## src/rtl/image_transpose_buffer.sv

```systemverilog
// Whole-frame buffer: accepts one raster-order IMG_W x IMG_H frame on In1, then
// replays it on Out1 column-major (TRANSPOSE=1) or raster order (TRANSPOSE=0).
module image_transpose_buffer #(
    parameter int DATA_W    = 8,
    parameter int IMG_W     = 8,
    parameter int IMG_H     = 8,
    parameter int TRANSPOSE = 1
) (
    input  logic              CLK,
    input  logic              RESET,
    input  logic [DATA_W-1:0] In1_DATA,
    input  logic [15:0]       In1_COUNT,
    input  logic              In1_SEND,
    output logic              In1_ACK,
    output logic [DATA_W-1:0] Out1_DATA,
    output logic [15:0]       Out1_COUNT,
    output logic              Out1_SEND,
    input  logic              Out1_RDY,
    input  logic              Out1_ACK
);
    localparam int DEPTH = IMG_W * IMG_H;
    localparam int AW    = (DEPTH > 1) ? $clog2(DEPTH) : 1;
    localparam int XW    = (IMG_W > 1) ? $clog2(IMG_W) : 1;
    localparam int YW    = (IMG_H > 1) ? $clog2(IMG_H) : 1;
    localparam logic [XW-1:0] X_LAST = XW'(IMG_W - 1);
    localparam logic [YW-1:0] Y_LAST = YW'(IMG_H - 1);

    typedef enum logic {FILL = 1'b0, DRAIN = 1'b1} state_t;

    state_t            state_q;
    logic              run_q;
    logic [XW-1:0]     wr_x_q, rd_c_q;
    logic [YW-1:0]     wr_y_q, rd_r_q;
    logic [DATA_W-1:0] mem [DEPTH];
    logic [AW-1:0]     wr_addr, rd_addr;
    logic              wr_en, rd_en;

    // Count/ack sideband from the token protocol carries nothing this block needs.
    logic unused_inputs;
    assign unused_inputs = ^{In1_COUNT, Out1_ACK};

    assign wr_en   = run_q && (state_q == FILL) && In1_SEND;
    assign rd_en   = run_q && (state_q == DRAIN) && Out1_RDY;
    assign wr_addr = AW'(int'(wr_y_q) * IMG_W + int'(wr_x_q));
    assign rd_addr = AW'(int'(rd_r_q) * IMG_W + int'(rd_c_q));

    assign In1_ACK    = wr_en;
    assign Out1_SEND  = rd_en;
    assign Out1_COUNT = rd_en ? 16'h0001 : 16'h0000;
    assign Out1_DATA  = (run_q && state_q == DRAIN) ? mem[rd_addr] : '0;

    // Storage is deliberately left out of reset; a partial frame is simply overwritten.
    always_ff @(posedge CLK) begin
        if (wr_en) mem[wr_addr] <= In1_DATA;
    end

    always_ff @(posedge CLK or negedge RESET) begin
        if (!RESET) begin
            state_q <= FILL;
            run_q   <= 1'b0;
            wr_x_q  <= '0;
            wr_y_q  <= '0;
            rd_c_q  <= '0;
            rd_r_q  <= '0;
        end else begin
            run_q <= 1'b1;
            case (state_q)
                FILL: begin
                    if (wr_en) begin
                        if (wr_x_q == X_LAST) begin
                            wr_x_q <= '0;
                            if (wr_y_q == Y_LAST) begin
                                wr_y_q  <= '0;
                                state_q <= DRAIN;
                            end else begin
                                wr_y_q <= wr_y_q + YW'(1);
                            end
                        end else begin
                            wr_x_q <= wr_x_q + XW'(1);
                        end
                    end
                end
                DRAIN: begin
                    if (rd_en) begin
                        // Rows advance innermost when transposing, columns otherwise.
                        if (TRANSPOSE != 0) begin
                            if (rd_r_q == Y_LAST) begin
                                rd_r_q <= '0;
                                if (rd_c_q == X_LAST) begin
                                    rd_c_q  <= '0;
                                    state_q <= FILL;
                                end else begin
                                    rd_c_q <= rd_c_q + XW'(1);
                                end
                            end else begin
                                rd_r_q <= rd_r_q + YW'(1);
                            end
                        end else begin
                            if (rd_c_q == X_LAST) begin
                                rd_c_q <= '0;
                                if (rd_r_q == Y_LAST) begin
                                    rd_r_q  <= '0;
                                    state_q <= FILL;
                                end else begin
                                    rd_r_q <= rd_r_q + YW'(1);
                                end
                            end else begin
                                rd_c_q <= rd_c_q + XW'(1);
                            end
                        end
                    end
                end
                default: state_q <= FILL;
            endcase
        end
    end
endmodule

```

## config.mk

```make
export PLATFORM = ihp-sg13g2
export DESIGN_NAME = image_transpose_buffer
export DESIGN_NICKNAME = d
export VERILOG_FILES = /design/src/rtl/image_transpose_buffer.sv
export SDC_FILE = /design/constraint.sdc
export NUM_CORES = 1
export LEC_CHECK = 0
export ABC_AREA = 1
export BUFFER_PORTS_ARGS = -buffer_cell sg13g2_buf_2
export CORE_MARGIN = 20
export CORE_UTILIZATION = 50
export CTS_BUF_LIST = sg13g2_buf_16
export CTS_CLUSTER_DIAMETER = 50
export DETAILED_ROUTE_END_ITERATION = 10
export PLACE_DENSITY = 0.79
export SLEW_MARGIN = 20
export SYNTH_ARGS = -nofsm -noshare
export SYNTH_HDL_FRONTEND = slang
export SYNTH_SLANG_ARGS = --single-unit
```

## constraint.sdc

```tcl
create_clock -name CLK -period 1.36 [get_ports CLK]
set_input_delay 0.204 -clock CLK [delete_from_list [all_inputs] [get_ports CLK]]
set_output_delay 0.204 -clock CLK [all_outputs]
set_load 0.02 [all_outputs]
```

======== After elaboration in Yosys (flattened, before gate mapping) ========
Memory sizes are Yosys's and may differ from the RTL's.
Index checks and enable logic that the tools add are counted.
word-level totals
  register bits ........................... 14
  bits in writable memories ............... 512
  bits of input ports ..................... 29
  output and inout port bits .............. 26
  logic and storage cells ................. 41
  memories ................................ 1
operators by class
  add/subtract/negate cells ............... 6
  equal/unequal tests ..................... 4
  multiplexer cells ....................... 15
  bitwise logic cells ..................... 1
  reduce and logical (&&, ||, !) cells .... 8
memory list
  memory  words  bits a word  read ports  clocked after memory_dff  write ports  line  source
  mem     64     8            1           0                         1            34    logic [DATA_W-1:0] mem [DEPTH];
operators by type and width
  cell                                          count
  adder 3 x 1 -> 3 bit (second input constant)  4
  adder 6 x 3 -> 6 bit                          2
  equality test 3 bit (second input constant)   4
  2-to-1 mux 3 bit                              4
  2-to-1 mux 1 bit                              9
  2-to-1 mux 8 bit                              1
  AND reduction 3 bit                           2
  logical AND 1 bit                             4
  AND reduction 2 bit                           2
  case mux 1 bit (2 select lines)               1
  inverter 1 bit                                1

======== Logic depth before layout (Yosys ltp) ========
Gate-level depths: netlist (run 1).
  word-level depth ........................ 5
  gate-level depth with buffers ........... 15
  gate-level depth less buffers ........... 12

======== Worst setup path after synthesis (run 1) ========
Ideal clock, no wire load.
  path type ............................... register to output
  from .................................... reg rd_c_q[0]
  to ...................................... out Out1_DATA[5]
  data arrival time ....................... 1.058 ns
  required time ........................... 1.156 ns
  slack ................................... 0.098 ns
  stages on the path, launching flop included .. 16
  buffers on the path ..................... 4
  cells stage by stage .................... dfrbpq_1 -> buf_8 -> inv_4 -> buf_8 -> nand2_2 -> buf_8 -> buf_8 -> nor2b_1 -> nor2_1 -> a21oi_1 -> nand2_1 -> nand2_1 -> nand2_1 -> nand2_1 -> nand2_1 -> nor2b_1
between the ends
  cells in the longest elaborated chain, start to end .. 3
RTL lines
  item                      line  source
  start: declaration        32    logic [XW-1:0] wr_x_q, rd_c_q;
  start signal: assignment  93    rd_c_q <= rd_c_q + XW'(1);
  start signal: assignment  108   rd_c_q <= rd_c_q + XW'(1);
  adder 6 x 3 -> 6 bit      45    assign rd_addr = AW'(int'(rd_r_q) * IMG_W + int'(rd_c_q));
  memory read (64 x 8 bit)  -
  2-to-1 mux 8 bit          50    assign Out1_DATA = (run_q && state_q == DRAIN) ? mem[rd_addr] : '0;
  end: declaration          15    output logic [DATA_W-1:0] Out1_DATA,
No other way between the ends.

======== Worst setup path in the final report (run 1) ========
  from .................................... reg rd_c_q[0]
  to ...................................... out Out1_DATA[4]
Same word-level chain as after synthesis.

==> results of run 1 <==
area by class of cell:
| class | count | share of cell area, % |
|---|---|---|
| multi-input combinational | 2156 | 29.18 |
| timing repair buffer | 651 | 14.31 |
| clock buffer | 115 | 8.258 |
| inverter | 83 | 0.7899 |
| tie | 528 | 6.067 |
| clock inverter | 42 | 0.5888 |
| sequential | 526 | 40.81 |
routing by layer:
metal,share of wire [%],wire length (um),up-vias,track usage [%]
Metal5,0.048,54,-,0
Metal4,7.0,7938,8,0.7456
Metal3,44,49250,1154,18.15
Metal2,49,55850,11087,27.41
Metal1,-,-,11904,-
critical path, stage by stage, from the launching register on:
cell and delay, ps:
dfrbpq_2 190, buf_8 90, nor2_2 170, buf_8 140, buf_8 80, nand2_2 40, nand3_1 70, nor2_2 50
nor2_2 80, nand2_2 70, nand2_2 70, nand2_2 60, nand2_2 50, nor2b_2 170, buf_8 120
power by group:
group          internal (mW)  switching [mW]
combinational           1.90            2.66
clock                   12.5            5.66
sequential              24.3            1.03
sequential cells by signal, indices dropped and copies added, names as in the netlist:
register,flops
mem,512
rd_c_q,3
rd_r_q,3
run_q,1
state_q,1
wr_x_q,3
wr_y_q,3
metrics by stage:
stage | util, % | hold slack, ps
after floorplan | - | 264.6
after global routing | 65.22 | 123.6
after CTS | 63.84 | 110.7
final | 65.22 | 176.0
after global placement | 57.49 | 273.0
after detailed placement | 57.49 | 277.3
cell families after synthesis:
family,after synthesis,synth area share [%]
buf+inv,408,10.71
compound gates,662,12.29
other cells,2,0.02962
xor+xnor,11,0.3258
simple gates,1483,24.07
flops,526,52.58
repair_timing:
action                                  CTS  global route
hold buffers                              0             0
endpoints found under the setup margin   75           348
pin swaps                                17            22
cloned                                    0             0
resized for setup                        98           173
setup buffers                            10            22
placed cells by master (no fill, tap or decap), types with 123 or more instances in the layout:
cell type / netlist / routed
buf_1: 82 / 224
buf_16: 2 / 129
buf_2: 45 / 123
buf_4: 105 / 130
buf_8: 91 / 160
dfrbpq_1: 526 / 522
nand2_1: 857 / 766
nand2b_1: 161 / 161
nand3_1: 264 / 264
o21ai_1: 539 / 539
tiehi: 1 / 513
worst paths after layout:
kind / slack [ps] / startpoint / endpoint
setup / recovery: -630 / rd_c_q[0] / Out1_DATA[4]
hold / removal: 180 / RESET / run_q
setup reg to reg: -30 / state_q / mem[39][4]
hold reg to reg: 280 / mem[28][3] / mem[28][3]
max in group asynchronous: 890 / RESET / wr_y_q[2]
min in group CLK: 190 / In1_DATA[4] / mem[48][4]
==> flow_metrics.tcl, run 1 <==
set metrics [dict create \
    place_area_mm2 0.05568 \
    core_region_area_mm2 0.09686 \
    clockBufferDepth 3 \
    syn_area_per_cell_um2 15.85 \
    vdd_drop_max_uv 34530 \
    htree_levels 4 \
    grt_pass1_vias 23482 \
    worst_pin_slew_ps 365.0 \
    min_period_over_period_pct 146.5 \
    place_congestion 0.5002 \
    total_power_mw 47.98 \
    cp-end-kind "primary output" \
    yosysWarnings 1 \
    initial_core_util_pct 50.60 \
    slew_headroom_pct 85.44 \
    finalClockSkew_ps 4.981 \
    yosysMostFrequentCell "nand2_1" \
    ant_nets 0 \
    power_density_mw_per_mm2 759.6 \
    diodes 0 \
    numPortBuffers 22 \
    dp_hpwl_um 80870 \
    synth-seq-cells 526 \
    crit_type "reg -> out" \
    rr_worst_depth 9 \
    first_iter_violations 1591 \
    io_pins 55 \
    syn2layout_area_growth_pct 28.88 \
    synth_area_leader_cell "dfrbpq_1" \
    route.vias.total 24153 \
    worstPathRequired_ps 1160 \
    synthTopCellsByArea "dfrbpq_1, nand2_1, o21ai_1" \
    setup_viol 20 \
    taps 0 \
    status "finished with violations" \
    synth_top_area_share_pct 52.58 \
    arrival_ps 1790 \
    maxClockFrequency_ghz 0.5018 \
    die_area_mm2 0.1247 \
    ys_types 27 \
    synth_commonest_cells "nand2_1, o21ai_1, dfrbpq_1" \
    die_x_um 353.1 \
    layout_min_cycle_time_ps 1993 \
    worst_slack_ps -632.8 \
    clkSinkCount 526 \
    design_area_mm2 0.06317 \
    rsz0062_at_grt "true" \
    final_nets 4073 \
    slew_viol_final 0 \
    wl_um 113100 \
    violations "fanout limit, setup timing" \
    die_y_um 353.1 \
    place_ws_ps -375.4 \
    cts-root-buf "buf_16" \
    via_per_inst 5.890 \
    multiInputGateArea_mm2 0.01843 \
    fill_cells 4394 \
    tritoncts "built" \
    numCtsBuffers 98 \
    ys_seq_area_share_pct 52.58 \
    firstDrtPassIters 5 \
    grt_pass1_wl_um 168000 \
    dp_cells 3916 \
    finalSetupTns_ps -5130 \
    seq_area_mm2 0.02578 \
    drv_fanout 1 \
    grt_max_degree 17 \
    clk_latency_ps 330 \
    syn-cell-area_mm2 0.04901 \
    gr-usage-all-layers_pct 11.33 \
    p_leak_nw 2641 \
    gr-total-overflow 0 \
    post_drt_wl_per_cell_um 27.58 \
    layout-drive-gt1-share_pct 17.90 \
    antenna_found_initial 0 \
    crit_fanout 8 \
    remaining_drc_errors 0 \
    layoutNonFillerInstCount 4101 \
    crit_path_start_kind "register" \
    num_rows 82 \
    synth_top_flop_cell "dfrbpq_1" \
    clkTransAtPathRegs_ps 20 \
    drv_cap 0 \
    final_hold_viol_count 0 \
    synth_cells 3092 \
    hp-class "in -> async" \
]
Note: power is estimated with default switching activity, not from simulation.
==> run 2: changes to the inputs <==
--- a/config.mk
+++ b/config.mk
@@ -13,6 +13,7 @@
 export CTS_CLUSTER_DIAMETER = 50
 export DETAILED_ROUTE_END_ITERATION = 10
 export PLACE_DENSITY = 0.79
+export SETUP_SLACK_MARGIN = 0.4
 export SLEW_MARGIN = 20
 export SYNTH_ARGS = -nofsm -noshare
 export SYNTH_HDL_FRONTEND = slang
==> flow_metrics.tcl, run 2 (synthesis gave the netlist of run 1 again) <==
set metrics [dict create \
    clkTransAtPathRegs_ps 30 \
    die_x_um 353.1 \
    grt_pass1_wl_um 164900 \
    die_area_mm2 0.1247 \
    crit_fanout 8 \
    gr-total-overflow 0 \
    path_common_cell "nand2_1" \
    initial_core_util_pct 50.60 \
    post_drt_wl_per_cell_um 28.85 \
    layout_common_cells "nand2_1, o21ai_1, dfrbpq_1, tiehi, nand2_2" \
    crit_slowest_cell "dfrbpq_2" \
    largest_register "mem" \
    final_nets 4080 \
    slew_headroom_pct 82.83 \
    rr_worst_depth 11 \
    tritoncts "built" \
    cp_cell_sequence "buf_8 -> buf_2 -> buf_4 -> nand3_1 -> nand2_1 -> nor2b_1 -> nand2_1 -> nand3_1 -> nand2_1 -> nor2b_1 -> nand2_2 -> nand2_2 -> nor2b_2 -> buf_8" \
    via_per_inst 5.989 \
    power.net_switching_mw 9.324 \
    arrival_ps 1850 \
    hp-class "in -> async" \
    core_region_area_mm2 0.09686 \
    layout_min_cycle_time_ps 2058 \
    r2r-end "mem[34][0]" \
    worstPathRequired_ps 1160 \
    dp_hpwl_um 78380 \
    place_area_mm2 0.05580 \
    rsz0062_at_grt "true" \
    firstDrtPassIters 5 \
    diodes 0 \
    design_area_mm2 0.06465 \
    io_pins 55 \
    drv_cap 0 \
    switching_share_pct 19.86 \
    dp_cells 3867 \
    worst_slack_ps -697.9 \
    numCtsBuffers 97 \
    fin_util_pct 66.74 \
    numPortBuffers 22 \
    route.vias.total 24506 \
    wl_um 118000 \
    grt_max_degree 17 \
    drt-metal2-wl_um 57330 \
    antenna_found_initial 0 \
    p_int_mw 37.63 \
    place_ws_ps -452.4 \
    layoutNonFillerInstCount 4092 \
    p_leak_nw 2600 \
    setup_viol 238 \
    htree_levels 4 \
    r2r-start "state_q" \
    crit_path_start_kind "register" \
    die_y_um 353.1 \
    syn2layout_area_growth_pct 31.90 \
    finalSetupTns_ps -13350 \
    status "finished with violations" \
    drv_fanout 1 \
    layout-drive-gt1-share_pct 22.97 \
    worst_pin_slew_ps 430.5 \
    clkSinkCount 526 \
    metal3_length_um 50140 \
    gr-usage-all-layers_pct 11.18 \
    wl_metal4_um 10370 \
    pwr-share-seq_pct 53.9 \
    combPwrFrac_pct 10.8 \
    cts-root-buf "buf_16" \
    first_iter_violations 1838 \
    num_rows 82 \
    critPathMaxStageDelay_ps 270 \
    grt_pass1_vias 23045 \
    cts_hold_buf 0 \
    clk_latency_ps 340 \
    slew_viol_final 0 \
    clockBufferDepth 3 \
    crit_type "reg -> out" \
    largest_register_ff_count 512 \
    taps 0 \
    min_period_over_period_pct 151.3 \
    place_congestion 0.4906 \
    violations "fanout limit, setup timing" \
    maxClockFrequency_ghz 0.4859 \
    clock_power_share_pct 35.3 \
    vdd_drop_max_uv 15010 \
    reg2reg_slack_ps -150 \
    hold_ws_ps 180.1 \
    finalClockSkew_ps 14.21 \
    remaining_drc_errors 0 \
    final_hold_viol_count 0 \
    total_power_mw 46.96 \
    ant_nets 0 \
    cp-end-kind "primary output" \
    layout_commonest_cell "nand2_1" \
    fill_cells 4221 \
    power_density_mw_per_mm2 726.4 \
]
-- run 2: cell count changes in the layout (fill, tap and decap cells not counted), sizes merged --
| cell | previous run | this run |
|---|---|---|
| buf | 766 | 762 |
| inv | 125 | 120 |
-- run 2: cell type report --
class	instances	area [um^2]	share of cell area, %
sequential	526	25780	39.87
multi-input combinational	2156	19170	29.65
timing repair buffer	659	10390	16.07
clock buffer	103	4672	7.227
tie	528	3832	5.928
inverter	83	526.2	0.8139
clock inverter	37	286.7	0.4435
-- run 2: per-layer routing --
| layer | vias to the layer above | global-route usage [%] | share of wire, % |
|---|---|---|---|
| Metal5 | - | 0 | 0.16 |
| Metal4 | 28 | 0.5542 | 8.8 |
| Metal3 | 1359 | 18.15 | 42 |
| Metal2 | 11210 | 26.90 | 49 |
| Metal1 | 11909 | - | - |
-- run 2: power by group through the flow --
stage | Combinational (mW) | Clock [mW] | Sequential [mW]
6_report | 5.08 | 16.6 | 25.3
5_1_grt | 5.47 | 17.2 | 25.4
4_1_cts | 4.43 | 16.5 | 25.2
3_5_place_dp | 4.14 | 0 | 25.3
3_3_place_gp | 3.98 | 0 | 25.3
2_1_floorplan | 3.15 | 0 | 24.9
-- run 2: worst max-delay path, delay by kind of cell, from the launching register on --
kind / cells / cell delay, ps
DFF: 1 / 270
buffers and inverters: 4 / 470
and+or+nand+nor: 10 / 800
-- run 2: timing repair --
action	in CTS	in global routing
setup endpoints to repair	530	533
setup buffers	28	57
pin swaps	42	65
gates resized for setup	240	197
-- run 2: worst max path at each step --
stage | endpoint | cells after the start | startpoint | slack, ps
finish | Out1_DATA[0] | 14 | rd_c_q[0] | -700
CTS | Out1_DATA[3] | 13 | rd_c_q[0] | -640
floorplan | Out1_DATA[5] | 15 | rd_c_q[0] | 140
global route | Out1_DATA[0] | 14 | rd_c_q[0] | -830
global placement | Out1_DATA[3] | 14 | rd_c_q[0] | -440
detailed placement | Out1_DATA[3] | 14 | rd_c_q[0] | -450
==> run 3: changes to the inputs <==
--- a/config.mk
+++ b/config.mk
@@ -8,11 +8,11 @@
 export ABC_AREA = 1
 export BUFFER_PORTS_ARGS = -buffer_cell sg13g2_buf_2
 export CORE_MARGIN = 20
-export CORE_UTILIZATION = 50
+export CORE_UTILIZATION = 35
 export CTS_BUF_LIST = sg13g2_buf_16
 export CTS_CLUSTER_DIAMETER = 50
 export DETAILED_ROUTE_END_ITERATION = 10
-export PLACE_DENSITY = 0.79
+export PLACE_DENSITY = 0.62
 export SETUP_SLACK_MARGIN = 0.4
 export SLEW_MARGIN = 20
 export SYNTH_ARGS = -nofsm -noshare
==> flow_metrics.tcl, run 3 (synthesis gave the netlist of run 1 again) <==
set metrics [dict create \
    cp-end-kind "primary output" \
    place_congestion 0.4726 \
    core_region_area_mm2 0.1385 \
    drv_cap 0 \
    route.vias.total 22632 \
    clockBufferDepth 3 \
    initial_core_util_pct 35.38 \
    design_area_mm2 0.06439 \
    holdPathStages 3 \
    cts-root-buf "buf_16" \
    die_y_um 414.2 \
    post_drt_wl_per_cell_um 26.90 \
    hp-class "in -> reg" \
    power_density_mw_per_mm2 770.0 \
    arrival_ps 1860 \
    slew_headroom_pct 88.06 \
    taps 0 \
    final_nets 4051 \
    slew_viol_final 0 \
    worst_slack_ps -700.1 \
    place_area_mm2 0.05502 \
    num_rows 98 \
    p_leak_nw 5093 \
    dp_hpwl_um 82490 \
    critPathMaxStageDelay_ps 260 \
    die_x_um 414.2 \
    wl_um 110100 \
    finalSetupTns_ps -5347 \
    diodes 0 \
    hold_ws_ps 90.67 \
    crit_fanout 8 \
    grt_max_degree 17 \
    vdd_drop_max_uv 31320 \
    min_period_over_period_pct 151.5 \
    largest_register "mem" \
    status "finished with violations" \
    grt_pass1_vias 22682 \
    finalClockSkew_ps 10.69 \
    layout_common_cells "nand2_1, o21ai_1, dfrbpq_1, tiehi, nand3_1" \
    htree_levels 4 \
    gr-total-overflow 0 \
    maxClockFrequency_ghz 0.4854 \
    final_hold_viol_count 0 \
    gr-usage-all-layers_pct 8.224 \
    worstHoldStart "In1_DATA[3]" \
    total_power_mw 49.58 \
    numCtsBuffers 112 \
    layout_commonest_cell "nand2_1" \
    r2r-end "mem[63][3]" \
    violations "fanout limit, setup timing" \
    setup_viol 8 \
    first_iter_violations 1040 \
    cp_cell_sequence "buf_2 -> nor2_2 -> buf_2 -> buf_16 -> buf_16 -> buf_16 -> nand2_2 -> nand3_1 -> nand3_1 -> nor2b_2 -> nand2_1 -> nor2b_2 -> buf_8" \
    clkTransAtPathRegs_ps 20 \
    largest_register_ff_count 512 \
    r2r-start "state_q" \
    crit_slowest_cell "dfrbpq_2" \
    rr_worst_depth 9 \
    layout-drive-gt1-share_pct 21.10 \
    path_common_cell "buf_16" \
    clkSinkCount 526 \
    worst_pin_slew_ps 299.4 \
    reg2reg_slack_ps 70 \
    crit_family "simple AND/OR/NAND/NOR gates" \
    via_per_inst 5.527 \
    clk_latency_ps 350 \
    rsz0062_at_grt "true" \
    layout_min_cycle_time_ps 2060 \
    grt_pass1_wl_um 163000 \
    firstDrtPassIters 6 \
    numPortBuffers 22 \
    die_area_mm2 0.1716 \
    antenna_found_initial 1 \
    remaining_drc_errors 0 \
    drv_fanout 1 \
    crit_path_start_kind "register" \
    crit_type "reg -> out" \
    worstPathRequired_ps 1160 \
    ant_nets 0 \
    path_buf_inv 6 \
    syn2layout_area_growth_pct 31.38 \
    place_ws_ps -576.6 \
    tritoncts "built" \
    hold_end "mem[29][3]" \
    io_pins 55 \
]
## run 3: cell types whose count changed in the layout (fill, tap and decap cells not counted), moves of 3 or more
cell / before / now
nor2_1: 77 / 74
nand2_2: 298 / 239
buf_1: 202 / 227
inv_4: 15 / 32
buf_16: 126 / 151
buf_8: 244 / 183
nor2_2: 12 / 15
inv_2: 13 / 22
nand2_1: 574 / 633
buf_4: 73 / 64
## run 3: cell type report
| cell class | instances | area (um^2) |
|---|---|---|
| Timing Repair Buffer | 615 | 9079 |
| Fill cell | 8086 | 74120 |
| Sequential cell | 526 | 25770 |
| Clock inverter | 61 | 522.5 |
| Multi-Input combinational cell | 2156 | 18970 |
| Clock buffer | 126 | 5715 |
| Tie cell | 528 | 3832 |
| Inverter | 83 | 500.8 |
## run 3: worst register-to-register path, stage by stage, from the launching register on
cell	delay, ps
dfrbpq_1	190
nand3b_1	110
buf_4	100
nor2b_2	100
nand2_2	140
buf_8	110
nor2_2	70
nand2_2	130
buf_8	120
o21ai_1	90
## run 3: routing by layer
layer	vias up	wire length, um	track usage, %
Metal1	11885	-	-
Metal2	10362	57450	19.52
Metal5	-	14	0
Metal4	2	2590	0.02685
Metal3	383	50090	13.86
## run 3: worst max-delay path by stage
stage | slack, ps | depth (start not counted) | startpoint | end
final | -700 | 13 | rd_c_q[0] | Out1_DATA[1]
after CTS | -750 | 13 | rd_c_q[0] | Out1_DATA[1]
after global routing | -850 | 13 | rd_c_q[0] | Out1_DATA[1]
after global placement | -530 | 13 | rd_c_q[0] | Out1_DATA[4]
after floorplan | 140 | 15 | rd_c_q[0] | Out1_DATA[5]
after detailed placement | -580 | 15 | rd_c_q[1] | Out1_DATA[1]
## run 3: timing repair
action | CTS | global route
pin swaps | 34 | 50
endpoints found under the setup margin | 527 | 530
cloned | 0 | 0
hold buffers | 0 | 0
setup buffers | 22 | 39
resized for setup | 223 | 144
## run 3: power breakdown
group	total (mW)	switching [mW]	internal (mW)
combinational	4.59	2.55	2.05
clock	19.8	6.08	13.7
sequential	25.2	0.922	24.3
total	49.6	9.55	40.0
## run 3: metrics by stage
step                      instances  util, %
after floorplan                3618        -
after global placement         3846    39.71
after detailed placement       3847    39.72
after CTS                      4056    45.55
after global routing           4095    46.49
final                          4095    46.49
